## src/rtl/ascon_perm.sv

```systemverilog
`default_nettype none
// ============================================================================
//  Module      : ascon_perm (with combinational round core ascon_pc)
//  Description : Sequential ASCON permutation driver. Holds the 320-bit state
//                and applies rounds (12-n)..11 through the ascon_pc round
//                core, one round per clock, with a start/done handshake.
//                Optional build macro ASCON_PERM_UNROLL2_EN chains two round
//                cores so that two rounds are applied per clock.
//  Revision    : 1.0 - initial release
// ============================================================================

// ----------------------------------------------------------------------------
// ascon_pc : one ASCON round (constant addition, S-box layer, linear layer).
// State packing: S[319:256] = x0, S[255:192] = x1, ..., S[63:0] = x4.
// ----------------------------------------------------------------------------
module ascon_pc (
    input  logic [3:0]   round_i,
    input  logic [319:0] S_i,
    output logic [319:0] S_o
);

    logic [63:0] w_x0, w_x1, w_x2, w_x3, w_x4;
    logic [63:0] w_t0, w_t1, w_t2, w_t3, w_t4;
    logic [63:0] w_const;

    function automatic logic [63:0] ror(input logic [63:0] v, input int unsigned k);
        return (v >> k) | (v << (64 - k));
    endfunction

    // Round constant: high nibble is the complement of the index, low nibble the index
    assign w_const = {56'd0, 4'hf - round_i, round_i};

    // Bit-sliced S-box followed by the per-word linear diffusion
    always_comb begin
        w_x0 = S_i[319:256];
        w_x1 = S_i[255:192];
        w_x2 = S_i[191:128] ^ w_const;
        w_x3 = S_i[127:64];
        w_x4 = S_i[63:0];

        w_x0 = w_x0 ^ w_x4;
        w_x4 = w_x4 ^ w_x3;
        w_x2 = w_x2 ^ w_x1;

        w_t0 = ~w_x0 & w_x1;
        w_t1 = ~w_x1 & w_x2;
        w_t2 = ~w_x2 & w_x3;
        w_t3 = ~w_x3 & w_x4;
        w_t4 = ~w_x4 & w_x0;

        w_x0 = w_x0 ^ w_t1;
        w_x1 = w_x1 ^ w_t2;
        w_x2 = w_x2 ^ w_t3;
        w_x3 = w_x3 ^ w_t4;
        w_x4 = w_x4 ^ w_t0;

        w_x1 = w_x1 ^ w_x0;
        w_x0 = w_x0 ^ w_x4;
        w_x3 = w_x3 ^ w_x2;
        w_x2 = ~w_x2;

        w_x0 = w_x0 ^ ror(w_x0, 19) ^ ror(w_x0, 28);
        w_x1 = w_x1 ^ ror(w_x1, 61) ^ ror(w_x1, 39);
        w_x2 = w_x2 ^ ror(w_x2, 1)  ^ ror(w_x2, 6);
        w_x3 = w_x3 ^ ror(w_x3, 10) ^ ror(w_x3, 17);
        w_x4 = w_x4 ^ ror(w_x4, 7)  ^ ror(w_x4, 41);

        S_o = {w_x0, w_x1, w_x2, w_x3, w_x4};
    end

endmodule

// ----------------------------------------------------------------------------
// ascon_perm : round sequencer around ascon_pc
// ----------------------------------------------------------------------------
module ascon_perm (
    input  logic         clk_i,
    input  logic         rst_i,
    input  logic         start_i,
    input  logic [3:0]   rounds_i,
    input  logic [319:0] S_i,
    output logic [319:0] S_o,
    output logic         busy_o,
    output logic         done_o,
    output logic [3:0]   round_o
);

    localparam logic [0:0] c_IDLE    = 1'b0;
    localparam logic [0:0] c_RUN     = 1'b1;
    localparam logic [3:0] c_LAST_RC = 4'd11;

    logic [0:0]   r_state;
    logic [319:0] r_st;
    logic [3:0]   r_rc;
    logic         r_done;
    logic [3:0]   w_n;
    logic [319:0] w_s1;

    // Out-of-range round counts (0, 13..15) fall back to the full p^12
    assign w_n = ((rounds_i == 4'd0) || (rounds_i > 4'd12)) ? 4'd12 : rounds_i;

    ascon_pc u_pc0 (
        .round_i (r_rc),
        .S_i     (r_st),
        .S_o     (w_s1)
    );

`ifdef ASCON_PERM_UNROLL2_EN
    logic [3:0]   w_rc1;
    logic [319:0] w_s2;

    // Second core sees the next index; its output is ignored when rc = 11
    assign w_rc1 = r_rc + 4'd1;

    ascon_pc u_pc1 (
        .round_i (w_rc1),
        .S_i     (w_s1),
        .S_o     (w_s2)
    );

    // Two rounds per edge; a single trailing round finishes from the first core
    always_ff @(posedge clk_i or posedge rst_i) begin
        if (rst_i) begin
            r_state <= c_IDLE;
            r_st    <= '0;
            r_rc    <= '0;
            r_done  <= 1'b0;
        end else begin
            r_done <= 1'b0;
            case (r_state)
                c_IDLE: begin
                    if (start_i) begin
                        r_st    <= S_i;
                        r_rc    <= 4'd12 - w_n;
                        r_state <= c_RUN;
                    end
                end
                default: begin
                    if (r_rc == c_LAST_RC) begin
                        r_st    <= w_s1;
                        r_rc    <= '0;
                        r_done  <= 1'b1;
                        r_state <= c_IDLE;
                    end else if (r_rc == (c_LAST_RC - 4'd1)) begin
                        r_st    <= w_s2;
                        r_rc    <= '0;
                        r_done  <= 1'b1;
                        r_state <= c_IDLE;
                    end else begin
                        r_st <= w_s2;
                        r_rc <= r_rc + 4'd2;
                    end
                end
            endcase
        end
    end
`else
    // One round per edge; index 11 is always the final round
    always_ff @(posedge clk_i or posedge rst_i) begin
        if (rst_i) begin
            r_state <= c_IDLE;
            r_st    <= '0;
            r_rc    <= '0;
            r_done  <= 1'b0;
        end else begin
            r_done <= 1'b0;
            case (r_state)
                c_IDLE: begin
                    if (start_i) begin
                        r_st    <= S_i;
                        r_rc    <= 4'd12 - w_n;
                        r_state <= c_RUN;
                    end
                end
                default: begin
                    r_st <= w_s1;
                    if (r_rc == c_LAST_RC) begin
                        r_rc    <= '0;
                        r_done  <= 1'b1;
                        r_state <= c_IDLE;
                    end else begin
                        r_rc <= r_rc + 4'd1;
                    end
                end
            endcase
        end
    end
`endif

    assign S_o     = r_st;
    assign busy_o  = (r_state == c_RUN);
    assign done_o  = r_done;
    assign round_o = (r_state == c_RUN) ? r_rc : 4'd0;

endmodule
`default_nettype wire
```

## config.mk

```make
export PLATFORM = asap7
export DESIGN_NAME = ascon_perm
export DESIGN_NICKNAME = d
export VERILOG_FILES = /design/src/rtl/ascon_perm.sv
export SDC_FILE = /design/constraint.sdc
export NUM_CORES = 1
export LEC_CHECK = 0
export CELL_PAD_IN_SITES_DETAIL_PLACEMENT = 1
export CELL_PAD_IN_SITES_GLOBAL_PLACEMENT = 2
export CORE_MARGIN = 2
export CORE_UTILIZATION = 39
export CORNER = TC
export DETAILED_ROUTE_END_ITERATION = 10
export DONT_BUFFER_PORTS = 1
export PLACE_DENSITY_LB_ADDON = 0.1
export SYNTH_ARGS = -nofsm -noshare
export SYNTH_HDL_FRONTEND = slang
export SYNTH_SLANG_ARGS = --single-unit
```

## constraint.sdc

```tcl
# times in ps, capacitances in fF
create_clock -name clk_i -period 875 [get_ports clk_i]
set_input_delay 0 -clock clk_i [delete_from_list [all_inputs] [get_ports clk_i]]
set_output_delay 0 -clock clk_i [all_outputs]
set_load 0.5 [all_outputs]
```

== After elaboration in Yosys (flattened, before gate mapping) ==
Index checks and enable logic that the tools add are counted.
Operators by class
  equality and inequality tests: 1
  bitwise operators: 43
  multiplexer cells: 12
  add/subtract/negate cells: 3
  reductions and logical operators: 3
  $lt $le $gt $ge: 1
Operators with widths (count)
  $xor A64 B64 Y64: 21
  $mux W320: 2
  $not A64 Y64: 6
  $and A64 B64 Y64: 5
  $or A23 B64 Y64: 1
  $or A25 B64 Y64: 1
  $or A3 B64 Y64: 1
  $or A36 B64 Y64: 1
  $or A45 B64 Y64: 1
  $or A47 B64 Y64: 1
  $or A54 B64 Y64: 1
  $or A57 B64 Y64: 1
  $or A58 B64 Y64: 1
  $or A63 B64 Y64: 1
  $xor A64 B8 Y64: 1
  $mux W4: 5
  $sub A4 B4 Y4 const A: 2
  $mux W1: 5
  $add A4 B1 Y4 const B: 1
  $eq A4 B4 Y1 const B: 1
  $gt A4 B4 Y1 const B: 1
  $logic_not A4 Y1: 1
  $reduce_bool A2 Y1: 1
  $logic_or A1 B1 Y1: 1
Word-level totals
  bits in registers: 326
  output and inout bits: 326

== Longest topological paths before layout ==
Gate-level depths: netlist (run 1).
  depth after elaboration: 11
  mapped depth: 7
  gate-level depth less buffers: 6

== Cells and area by module ==
From an unflattened synthesis (run 1), not the netlist that was laid out.
Second synthesis, totals
  cell total of the unflattened synthesis: 4056
  area total of the unflattened synthesis: 528.481 µm²
By module, submodules not included
  ascon_perm: cells each 2114, area each 266.960 µm², instances 1
  ascon_pc: cells each 1942, area each 261.521 µm², instances 1

== Least setup slack after synthesis (run 1) ==
OpenSTA, ideal clock, no wires.
  path kind: register to register
  start: register r_rc[0]
  end: register r_st[128] (netlist: S_o[128])
  setup time: 21.3 ps
  period minus slack after synthesis: 287.8 ps
  stages on the path, launching flop included: 7
  setup slack: 587.2 ps
  arrival time: 266.5 ps
  buffers on the path: 0
  path through: DFFASRHQNx1 -> XNOR2x1 -> XNOR2x2 -> XNOR2x2 -> XOR2x1 -> XNOR2x1 -> AO221x1
Between the ends
  longest elaborated chain between the ends: 8
  elaborated cells on any way between the ends: 9
  those cells by class: 1 x add/sub; 1 x mux; 7 x bitwise
Ends and longest elaborated chain
  start, declared: line 94  | logic [3:0] r_rc;
  start signal, assigned: line 171  | r_rc <= 4'd12 - w_n;
  start signal, assigned: line 182  | r_rc <= r_rc + 4'd1;
  $sub A4 B4 Y4: line 31  | assign w_const = {56'd0, 4'hf - round_i, round_i};
  $xor A64 B8 Y64 (*): line 37  | w_x2 = S_i[191:128] ^ w_const;
  $xor A64 B64 Y64 (*): line 43  | w_x2 = w_x2 ^ w_x1;
  $xor A64 B64 Y64 (*): line 53  | w_x2 = w_x2 ^ w_t3;
  $not A64 Y64 (*): line 60  | w_x2 = ~w_x2;
  $or A58 B64 Y64: line 27  | return (v >> k) | (v << (64 - k));
  $xor A64 B64 Y64 (*): line 64  | w_x2 = w_x2 ^ ror(w_x2, 1) ^ ror(w_x2, 6);
  $mux W320 (*): line 167  | case (r_state)
  end signal, assigned: line 170  | r_st <= S_i;
  end signal, assigned: line 176  | r_st <= w_s1;
  end, declared: line 93  | logic [319:0] r_st;
Every way passes the cells marked *; elsewhere a longest branch is shown, timed or not.
A chain may end at the register's enable or synchronous reset.

== Worst setup path after layout (run 1) ==
  start: register r_state (netlist: busy_o)
  end: register r_st[22] (netlist: S_o[22])
Between the ends
  longest elaborated chain between the ends: 1
  elaborated cells on any way between the ends: 2
  those cells by class: 1 x mux; 1 x reduce/logical
Ends and longest elaborated chain
  start, declared: line 92  | logic [0:0] r_state;
  start signal, assigned: line 161  | r_state <= c_IDLE;
  start signal, assigned: line 172  | r_state <= c_RUN;
  start signal, assigned: line 180  | r_state <= c_IDLE;
  $mux W320 / $reduce_bool A2 Y1 (equally long branches)
Several ways; a longest one is shown, not always the timed one.

==> out/metrics.yaml, run 1 <==
placed_design:
  gp_congestion: 0.650
  post-dp-hpwl_um: 17300
  io_buffers: 0
routing:
  vias_per_cell: 7.97
  ant_nets: 0
  drc: 0
  drt-pass1-iter-count: 6
  vias: 44601
  drt_wl_total_um: 22900
  initialDrtViolationCount: 1115
  wl_per_cell_um: 4.09
sta:
  skew_ps: 12.3
  setup_viol: 0
  rsz0062_at_grt: "false"
  slew_viol_final: 0
  setup_tns_ps: 0
  timing.hold.ws_ps: 2.28
  relSlewSlack_pct: 16.0
  max_freq_mhz: 1880
  worst_pin_slew_ps: 269
  hold_viol_final: 0
  timing.final.crit_share_pct: 60.8
  fin_crit_ps: 532
cts:
  cts_buffer_depth: 3
  cts-root-buf: "BUFx8"
  cts_buffers: 23
  postCtsSetupBuffers: 0
  cts-htree-levels: 1
  cts_sinks: 326
  clk_transition_reported_paths_ps: 19
  cts_tree: "built"
  clock_latency_ps: 103
layout:
  final_core_util_pct: 51.0
  nNetsFinal: 5585
  layout_commonest_cell: "BUFx2"
  antenna_cells: 0
  area.growth.synth_to_final_pct: 28.8
  mostFrequentLayoutCells: "BUFx2 (1700), XNOR2x2 (706), AND3x1 (352)"
  nFillCells: 8613
  drive_above_1_share_pct: 57.5
synth:
  yosysWarningCount: 1
  syn_area_per_cell_um2: 0.143
  netlist_area_um2: 492
  synth_seq_cells: 326
  synthCells: 3446
  async_flop_share_pct: 100
  synthFlopType: "DFFASRHQNx1"
  synth_cell_type_count: 31
  ys_seq_area_share_pct: 25.1
  synth_largest_area_cell: "DFFASRHQNx1"
  synth.area.top_cells: "DFFASRHQNx1 (25%), XNOR2x2 (23%), XOR2x2 (8.5%)"
  yosysTopAreaCellShare_pct: 25.1
worst_setup_path:
  critPathArrivalTime_ps: 610
  start_kind: "flop"
  worstSetupPathType: "flop to flop"
  crit_path_end_kind: "flop"
  required_ps: 953
  cp_max_fo: 74
run_status:
  status: "completed"
floorplan:
  die_x_um: 39.5
  die_area_um2: 1560
  core_um2: 1240
  rows: 130
  start_util_pct: 39.6
  io_pins: 653
  fp.dieH_um: 39.5
global_routing:
  grt-ovfl-total: 0
  grt_usage_pct: 15.6
  grt_max_degree: 183
  grt_pass1_vias: 33887
  grt_pass1_wl_um: 27800
job:
  max_cap_violations: 0
min_path:
  min_path_type: "input port to flop"
final cells by class:
type	instances	area, µm²	area share [%]
clock inverters	12	1.30	0.205
multi-input cells	2528	333	52.5
clock buffers	28	7.77	1.23
repair buffers	1723	129	20.4
inverters	330	15.4	2.43
flip-flops and latches	326	124	19.5
tie cells	326	14.3	2.25
well taps	326	9.51	1.50
repair_timing:
| action | 4_1_cts | 5_1_grt |
|---|---|---|
| hold buffers | 781 | 919 |
| endpoints found under the setup margin | 0 | 0 |
| hold endpoints to repair | 459 | 324 |
synth_stat cells (2+ instances only):
cell type,count
AND2x2,186
AND3x1,352
AND4x1,6
AO211x2,2
AO21x1,195
AO221x1,278
AO221x2,3
AOI211x1,3
AOI21x1,30
BUFx2,178
BUFx3,80
BUFx6f,3
DFFASRHQNx1,326
INVx1,272
INVx2,58
NAND2x1,51
NOR2x1,134
NOR3x1,10
OA211x2,35
OA21x2,8
OAI21x1,7
OR2x2,3
OR3x1,13
XNOR2x1,239
XNOR2x2,706
XOR2x1,2
XOR2x2,262
per-layer routing:
layer / GRT usage (%) / vias to the layer above / wire length [µm]
M4: 8.59 / 644 / 3350
M5: 4.88 / 11 / 1230
M1: - / 14231 / -
M6: 0 / 6 / 4
M7: 0 / - / 5
M3: 31.0 / 4070 / 10900
M2: 32.1 / 25639 / 7350
worst paths after layout:
path	from	end	slack, ps	cells past startpoint
worst max-delay path	busy_o	S_o[22]	343	5
worst min-delay path	S_i[23]	S_o[23]	2	7
worst max register to register	busy_o	S_o[22]	343	5
worst min register to register	r_rc[2]	done_o	103	1
max in group asynchronous	rst_i	S_o[296]	697	9
min in group asynchronous	rst_i	S_o[76]	6	6
cell families (layout without fill, tap and decap cells):
group	after synthesis	after routing	synth area share [%]
AOI/OAI and AO/OA	563	563	13.9
DFF	326	326	25.1
other	1	326	0.00889
xor gates and xnor gates	1209	1209	40.1
buffers and inverters	591	2093	7.25
and+or+nand+nor	756	756	13.6
critical path, cell delays in order (launching register included):
cell,delay [ps]
DFFASRHQNx1,80
BUFx3,84
AND2x2,106
BUFx3,84
AO221x1,62
BUFx2,20
registers in the layout (all words and copies together) (netlist names):
name and flops:
S_o 320, busy_o 1, done_o 1, r_rc 4
metrics by stage:
step	instances	worst slack (ps)	instance area, µm²
global route	5599	335	634
detailed placement	3853	372	499
floorplan	3771	431	507
CTS	4674	359	565
global placement	3852	376	498
finish	5599	343	634
Power of run 1 is left out: the tool's default activity adds up to more than one toggle a clock period on the data nets, which glitch-free logic cannot reach.
==> inputs of run 2 (changes only) <==
--- a/config.mk
+++ b/config.mk
@@ -5,10 +5,11 @@
 export SDC_FILE = /design/constraint.sdc
 export NUM_CORES = 1
 export LEC_CHECK = 0
+export ABC_AREA = 1
 export CELL_PAD_IN_SITES_DETAIL_PLACEMENT = 1
 export CELL_PAD_IN_SITES_GLOBAL_PLACEMENT = 2
 export CORE_MARGIN = 2
-export CORE_UTILIZATION = 39
+export CORE_UTILIZATION = 43
 export CORNER = TC
 export DETAILED_ROUTE_END_ITERATION = 10
 export DONT_BUFFER_PORTS = 1
==> constraint.sdc (replaced) <==
# times in ps, capacitances in fF
create_clock -name clk_i -period 550 [get_ports clk_i]
set_input_delay 0 -clock clk_i [delete_from_list [all_inputs] [get_ports clk_i]]
set_output_delay 0 -clock clk_i [all_outputs]
set_load 0.5 [all_outputs]
==> out/metrics.yaml, run 2 <==
layout:
  layout_commonest_cell: "BUFx2"
  largest_register_ff_count: 320  # unchanged
  area.growth.synth_to_final_pct: 28.2
  antenna_cells: 0  # unchanged
  nNetsFinal: 7151  # +28%
  mostFrequentLayoutCells: "BUFx2 (2065), XOR2x2 (691), NOR2x1 (660)"
  drive_above_1_share_pct: 48.0  # -9.4 points
sta:
  max_freq_mhz: 1890  # +0.28%
  worst_pin_slew_ps: 368  # +99.4 ps
  timing.final.crit_share_pct: 96.4  # +36 points
  skew_ps: 12.9  # +0.595 ps
  fin_crit_ps: 530  # -1.50 ps
  slew_viol_final: 64  # +64
  rsz0062_at_grt: "false"
  setup_viol: 0  # unchanged
  timing.hold.ws_ps: -0.518  # -2.80 ps
  hold_viol_final: 1  # +1
  relSlewSlack_pct: -15.1  # -31 points
  setup_tns_ps: 0  # unchanged
routing:
  drc: 0  # unchanged
  wl_per_cell_um: 3.81  # -6.7%
  ant_nets: 0  # unchanged
  vias_per_cell: 7.71  # -3.3%
  initialDrtViolationCount: 833  # -25%
  drt_wl_total_um: 27400  # +20%
  drt-pass1-iter-count: 5  # -1
  vias: 55377  # +24%
worst_setup_path:
  cp_top_family: "buffers and inverters"
  critical_path.cell_chain: "BUFx10 > BUFx6f > AND3x1 > BUFx2 > AOI21x1 > BUFx2 > OAI21x1 > BUFx2"
  worstRegToRegCells: 8  # +3
  start_kind: "flop"
  crit_path_frequent_cell: "BUFx2"
  required_ps: 635  # -318 ps
  cp_max_fo: 70  # -5.4%
  cp_num_cells: 8  # +3
  rr_endpoint: "S_o[299]"
  crit_path_max_incr_delay_ps: 82  # -24 ps
  rrSetupSlack_ps: 20  # -324 ps
  crit_buf_inv: 5  # +2
  critPathArrivalTime_ps: 615  # +5 ps
  reg2reg_from: "busy_o"
  crit_slowest_cell: "DFFASRHQNx1"
  worstSetupPathType: "flop to flop"
  endpoint: "S_o[299]"
  crit_start: "busy_o"
  crit_path_end_kind: "flop"
synth:
  synthFlopType: "DFFASRHQNx1"
  synth_largest_area_cell: "DFFASRHQNx1"
  yosysWarningCount: 1  # unchanged
  synth_commonest_cells: "XOR2x2 (691), NOR2x1 (660), NAND2x1 (592)"
  syn_area_per_cell_um2: 0.131  # -8.4%
  synth_cell_type_count: 37  # +19%
  yosysMostFrequentCell: "XOR2x2"
  yosysTopAreaCellShare_pct: 20.5  # -4.6 points
  async_flop_share_pct: 100  # unchanged
  netlist_area_um2: 602  # +22%
  ys_seq_area_share_pct: 20.5  # -4.6 points
  synthCells: 4602  # +34%
  synth_seq_cells: 326  # unchanged
  synth.area.top_cells: "DFFASRHQNx1 (21%), XOR2x2 (18%), NOR2x1 (9.6%)"
floorplan:
  start_util_pct: 43.3  # +3.7 points
  core_um2: 1390  # +12%
  io_pins: 653  # unchanged
  rows: 138  # +6.2%
  die_area_um2: 1720  # +9.8%
  die_x_um: 41.4  # +4.8%
  fp.dieH_um: 41.4  # +4.8%
global_routing:
  grt_pass1_wl_um: 32800  # +18%
  grt_pass1_vias: 42849  # +26%
  grt_usage_pct: 16.7  # +1.1 points
  grt_max_degree: 113  # -38%
  grt-ovfl-total: 0  # unchanged
cts:
  cts-htree-levels: 1  # unchanged
  cts_sinks: 326  # unchanged
  cts_buffer_depth: 3  # unchanged
  cts-root-buf: "BUFx8"
  cts_tree: "built"
  clk_transition_reported_paths_ps: 19  # about the same
  cts_buffers: 23  # unchanged
  clock_latency_ps: 108  # +5 ps
min_path:
  min_path_type: "input port to flop"
job:
  max_cap_violations: 0  # unchanged
placed_design:
  post-dp-hpwl_um: 20300  # +17%
  io_buffers: 0  # unchanged
  gp_congestion: 0.683  # +5.2%
run_status:
  violations: "negative hold slack, max-slew violations"
  status: "finished with violations"
-- run 2: cell families after synthesis --
family / Yosys count / share of synthesized area (%)
AND/OR/NAND/NOR: 1369 / 20.5
buffers and inverters: 631 / 6.61
AO/OA/AOI/OAI: 1165 / 22.5
other: 1 / 0.00726
flip-flops: 326 / 20.5
XOR/XNOR: 1110 / 29.9
-- run 2: cell type report --
type / instances / area (µm²)
multi-input cells: 3644 / 439
well taps: 346 / 10.1
fillers: 10660 / 620
flip-flops and latches: 326 / 124
repair buffers: 2095 / 157
inverters: 408 / 19.3
clock inverters: 9 / 0.846
clock buffers: 32 / 8.06
tie cells: 326 / 14.3
-- run 2: worst min path at each step --
stage / startpoint / to / slack [ps] / depth (start not counted)
final: S_i[99] / S_o[99] / -0.5 / 7
after global routing: S_i[47] / S_o[47] / -2 / 8
after CTS: S_i[129] / S_o[129] / -70 / 5
after detailed placement: rst_i / S_o[160] / 6 / 1
after global placement: rst_i / S_o[96] / 8 / 1
after floorplan: S_i[127] / S_o[127] / 7 / 2
-- run 2: worst reg2reg max path: stages, from the launching register on --
cell and delay, ps:
DFFASRHQNx1 82, BUFx10 50, BUFx6f 113, AND3x1 176, BUFx2 21, AOI21x1 8
BUFx2 24, OAI21x1 7, BUFx2 29
-- run 2: metal layers --
metal	vias up	wire (µm)	track usage (%)
M2	31903	8840	35.7
M3	4293	13500	33.8
M6	0	1	0
M1	18534	-	-
M4	637	3880	7.68
M7	-	0	0
M5	10	1220	4.21
-- run 2: repair_timing --
| item | CTS | global route |
|---|---|---|
| hold buffers | 1026 | 1036 |
| setup buffers | 0 | 0 |
| endpoints found under the hold margin | 595 | 314 |
-- run 2: per-stage QoR --
stage	util [%]	setup WS [ps]	cell area [µm²]	hold WS, ps	cells
6_report	55.4	19.6	772	-0.518	7186
2_1_floorplan	-	106	616	7.33	4927
3_3_place_gp	43.8	143	610	8.03	5078
3_5_place_dp	43.8	145	610	6.48	5078
4_1_cts	49.9	103	694	-69.8	6145
5_1_grt	55.4	34.0	772	-1.72	7186
Power of run 2 is left out for the same reason.
==> inputs of run 3 (changes only) <==
--- a/config.mk
+++ b/config.mk
@@ -16,4 +16,6 @@
 export PLACE_DENSITY_LB_ADDON = 0.1
 export SYNTH_ARGS = -nofsm -noshare
 export SYNTH_HDL_FRONTEND = slang
+export SYNTH_HIERARCHICAL = 1
+export SYNTH_MINIMUM_KEEP_SIZE = 0
 export SYNTH_SLANG_ARGS = --single-unit
==> out/metrics.yaml, run 3 <==
synth:
  ys_seq_area_share_pct: 23.6  # +3.1 points
  synth_seq_cells: 326  # unchanged
  yosysWarningCount: 33  # +32
  netlist_area_um2: 523  # -13%
  yosysTopAreaCellShare_pct: 23.6  # +3.1 points
  syn_area_per_cell_um2: 0.135  # +3.4%
  synthFlopType: "DFFASRHQNx1"
  synth.area.top_cells: "DFFASRHQNx1 (24%), XOR2x2 (23%), XNOR2x2 (9.0%)"
  synth_largest_area_cell: "DFFASRHQNx1"
  async_flop_share_pct: 100  # unchanged
  synthCells: 3868  # -16%
  synth_commonest_cells: "XOR2x2 (736), INVx1 (548), NOR2x1 (407)"
  synth_cell_type_count: 32  # -14%
  yosysMostFrequentCell: "XOR2x2"
floorplan:
  start_util_pct: 43.5  # +0.28 points
  core_um2: 1200  # -14%
  die_area_um2: 1510  # -12%
  fp.dieH_um: 38.9  # -6.1%
  rows: 128  # -7.2%
  die_x_um: 38.9  # -6.1%
  io_pins: 653  # unchanged
cts:
  clock_latency_ps: 108  # about the same
  cts_tree: "built"
  cts-root-buf: "BUFx8"
  clk_transition_reported_paths_ps: 19  # about the same
  cts_buffers: 23  # unchanged
  cts-htree-levels: 1  # unchanged
  cts_sinks: 326  # unchanged
  cts_buffer_depth: 3  # unchanged
routing:
  vias: 49871  # -9.9%
  ant_nets: 0  # unchanged
  drt_wl_total_um: 25000  # -8.8%
  wl_m2_um: 7440  # -16%
  initialDrtViolationCount: 1218  # +46%
  wl_m4_um: 4140  # +6.5%
  vias_per_cell: 7.75  # +0.57%
  wl_per_cell_um: 3.88  # +1.8%
  drt-pass1-iter-count: 6  # +1
  drc: 0  # unchanged
  dr_wl_m3_um: 12100  # -10%
job:
  max_cap_violations: 0  # unchanged
layout:
  largest_register_ff_count: 320  # unchanged
  fin_area_um2: 691  # -10%
  nNetsFinal: 6429  # -10%
  area.growth.synth_to_final_pct: 32.1
  mostFrequentLayoutCells: "BUFx2 (1968), XOR2x2 (736), INVx1 (547)"
  layout_commonest_cell: "BUFx2"
  antenna_cells: 0  # unchanged
  nFillCells: 9230  # -13%
  final_cells: 6435  # -10%
  drive_above_1_share_pct: 57.5  # +9.4 points
sta:
  setup_tns_ps: 0  # unchanged
  hold_viol_final: 0  # -1
  setup_viol: 0  # unchanged
  relSlewSlack_pct: 11.4  # +27 points
  worst_pin_slew_ps: 283  # -84.9 ps
  rsz0062_at_grt: "false"
  skew_ps: 18.1  # +5.16 ps
  max_freq_mhz: 2150  # +14%
  timing.final.crit_share_pct: 84.8  # -12 points
  slew_viol_final: 0  # -100%
  fin_crit_ps: 466  # -64.2 ps
placed_design:
  io_buffers: 0  # unchanged
  post-place-cells: 4430  # -13%
  post-dp-hpwl_um: 17900  # -12%
  gp_congestion: 0.690  # +0.97%
  postPlaceCellArea_um2: 539  # -12%
min_path:
  min_path_type: "input port to flop"
worst_setup_path:
  cp_top_family: "buffers and inverters"
  worstSetupPathType: "flop to flop"
  crit_path_max_incr_delay_ps: 74  # -9 ps
  required_ps: 638  # +3 ps
  crit_path_end_kind: "flop"
  crit_slowest_cell: "DFFASRHQNx1"
  crit_buf_inv: 6  # +1
  cp_max_fo: 5  # -93%
  critPathArrivalTime_ps: 554  # -61 ps
  start_kind: "flop"
  critical_path.cell_chain: "INVx1 > XNOR2x1 > INVx1 > NAND2x1 > XNOR2x2 > XNOR2x2 > INVx1 > AOI21x1 > NOR2x1 > AND2x2 > AO221x1 > BUFx2 > BUFx2 > BUFx2"
global_routing:
  grt_usage_pct: 16.9  # +0.24 points
  grt-ovfl-total: 0  # unchanged
  grt_pass1_wl_um: 29300  # -11%
  grt_pass1_vias: 36555  # -15%
  grt_max_degree: 153  # +35%
run_status:
  status: "completed"
[run 3: changes by cell type after synthesis, moves of 87 or more]
| cell | delta |
|---|---|
| AND2x2 | +322 |
| AO21x1 | -87 |
| AO221x1 | +307 |
| AOI21x1 | -347 |
| INVx1 | +208 |
| NAND2x1 | -314 |
| NOR2x1 | -253 |
| OAI21x1 | -247 |
| OAI22x1 | -120 |
[run 3: path summary, 6_finish.rpt]
path,startpoint,end,slack (ps),depth (start not counted)
min in group asynchronous,rst_i,S_o[114],28,8
setup / recovery,r_rc[1],S_o[257],84,14
setup reg to reg,r_rc[1],S_o[257],84,14
hold reg to reg,r_rc[2],done_o,92,2
max in group asynchronous,rst_i,S_o[254],388,9
hold / removal,S_i[160],S_o[160],3,7
[run 3: cell families after synthesis]
kind of cell / synth area share (%)
and+or+nand+nor: 19.2
xor gates and xnor gates: 35.5
DFF: 23.6
AOI/OAI and AO/OA: 14.6
other: 0.00836
buffers and inverters: 7.02
[run 3: worst reg2reg max path, stage by stage (launching register included)]
cell and delay (ps):
DFFASRHQNx1 74, INVx1 51, XNOR2x1 42, INVx1 19, NAND2x1 16, XNOR2x2 42
XNOR2x2 44, INVx1 20, AOI21x1 17, NOR2x1 15, AND2x2 24, AO221x1 31
BUFx2 19, BUFx2 18, BUFx2 18
[run 3: metal layers]
layer | global-route usage, % | vias up | share of wire, %
M6 | 0 | 2 | 0.048
M4 | 8.88 | 786 | 17
M7 | 0 | - | 0.0040
M1 | - | 16166 | -
M5 | 4.82 | 18 | 5.2
M3 | 34.1 | 5047 | 48
M2 | 34.9 | 27852 | 30
[run 3: timing repair]
| item | CTS | global route |
|---|---|---|
| hold endpoints to repair | 650 | 272 |
| hold buffers | 895 | 1073 |
| setup buffers | 0 | 0 |
[run 3: area by class of cell]
class                           count  area, µm²  share of cell area [%]
Clock buffer                       27       7.63                    1.10
Clock inverter                     10       1.25                   0.181
Inverter                          570       25.5                    3.70
Multi-Input combinational cell   2859        363                    52.5
Sequential cell                   326        124                    17.9
Tap cell                          321       9.36                    1.35
Tie cell                          326       14.3                    2.06
Timing Repair Buffer             1996        147                    21.2
[run 3: metrics by stage]
step,hold WS (ps),utilization [%],setup slack [ps]
6_report,2.68,57.5,83.8
5_1_grt,-0.496,57.5,79.8
4_1_cts,-74.1,51.0,115
3_5_place_dp,-2.06,44.8,167
3_3_place_gp,-0.419,44.8,171
2_1_floorplan,10.8,-,106
Power of run 3 is left out for the same reason.
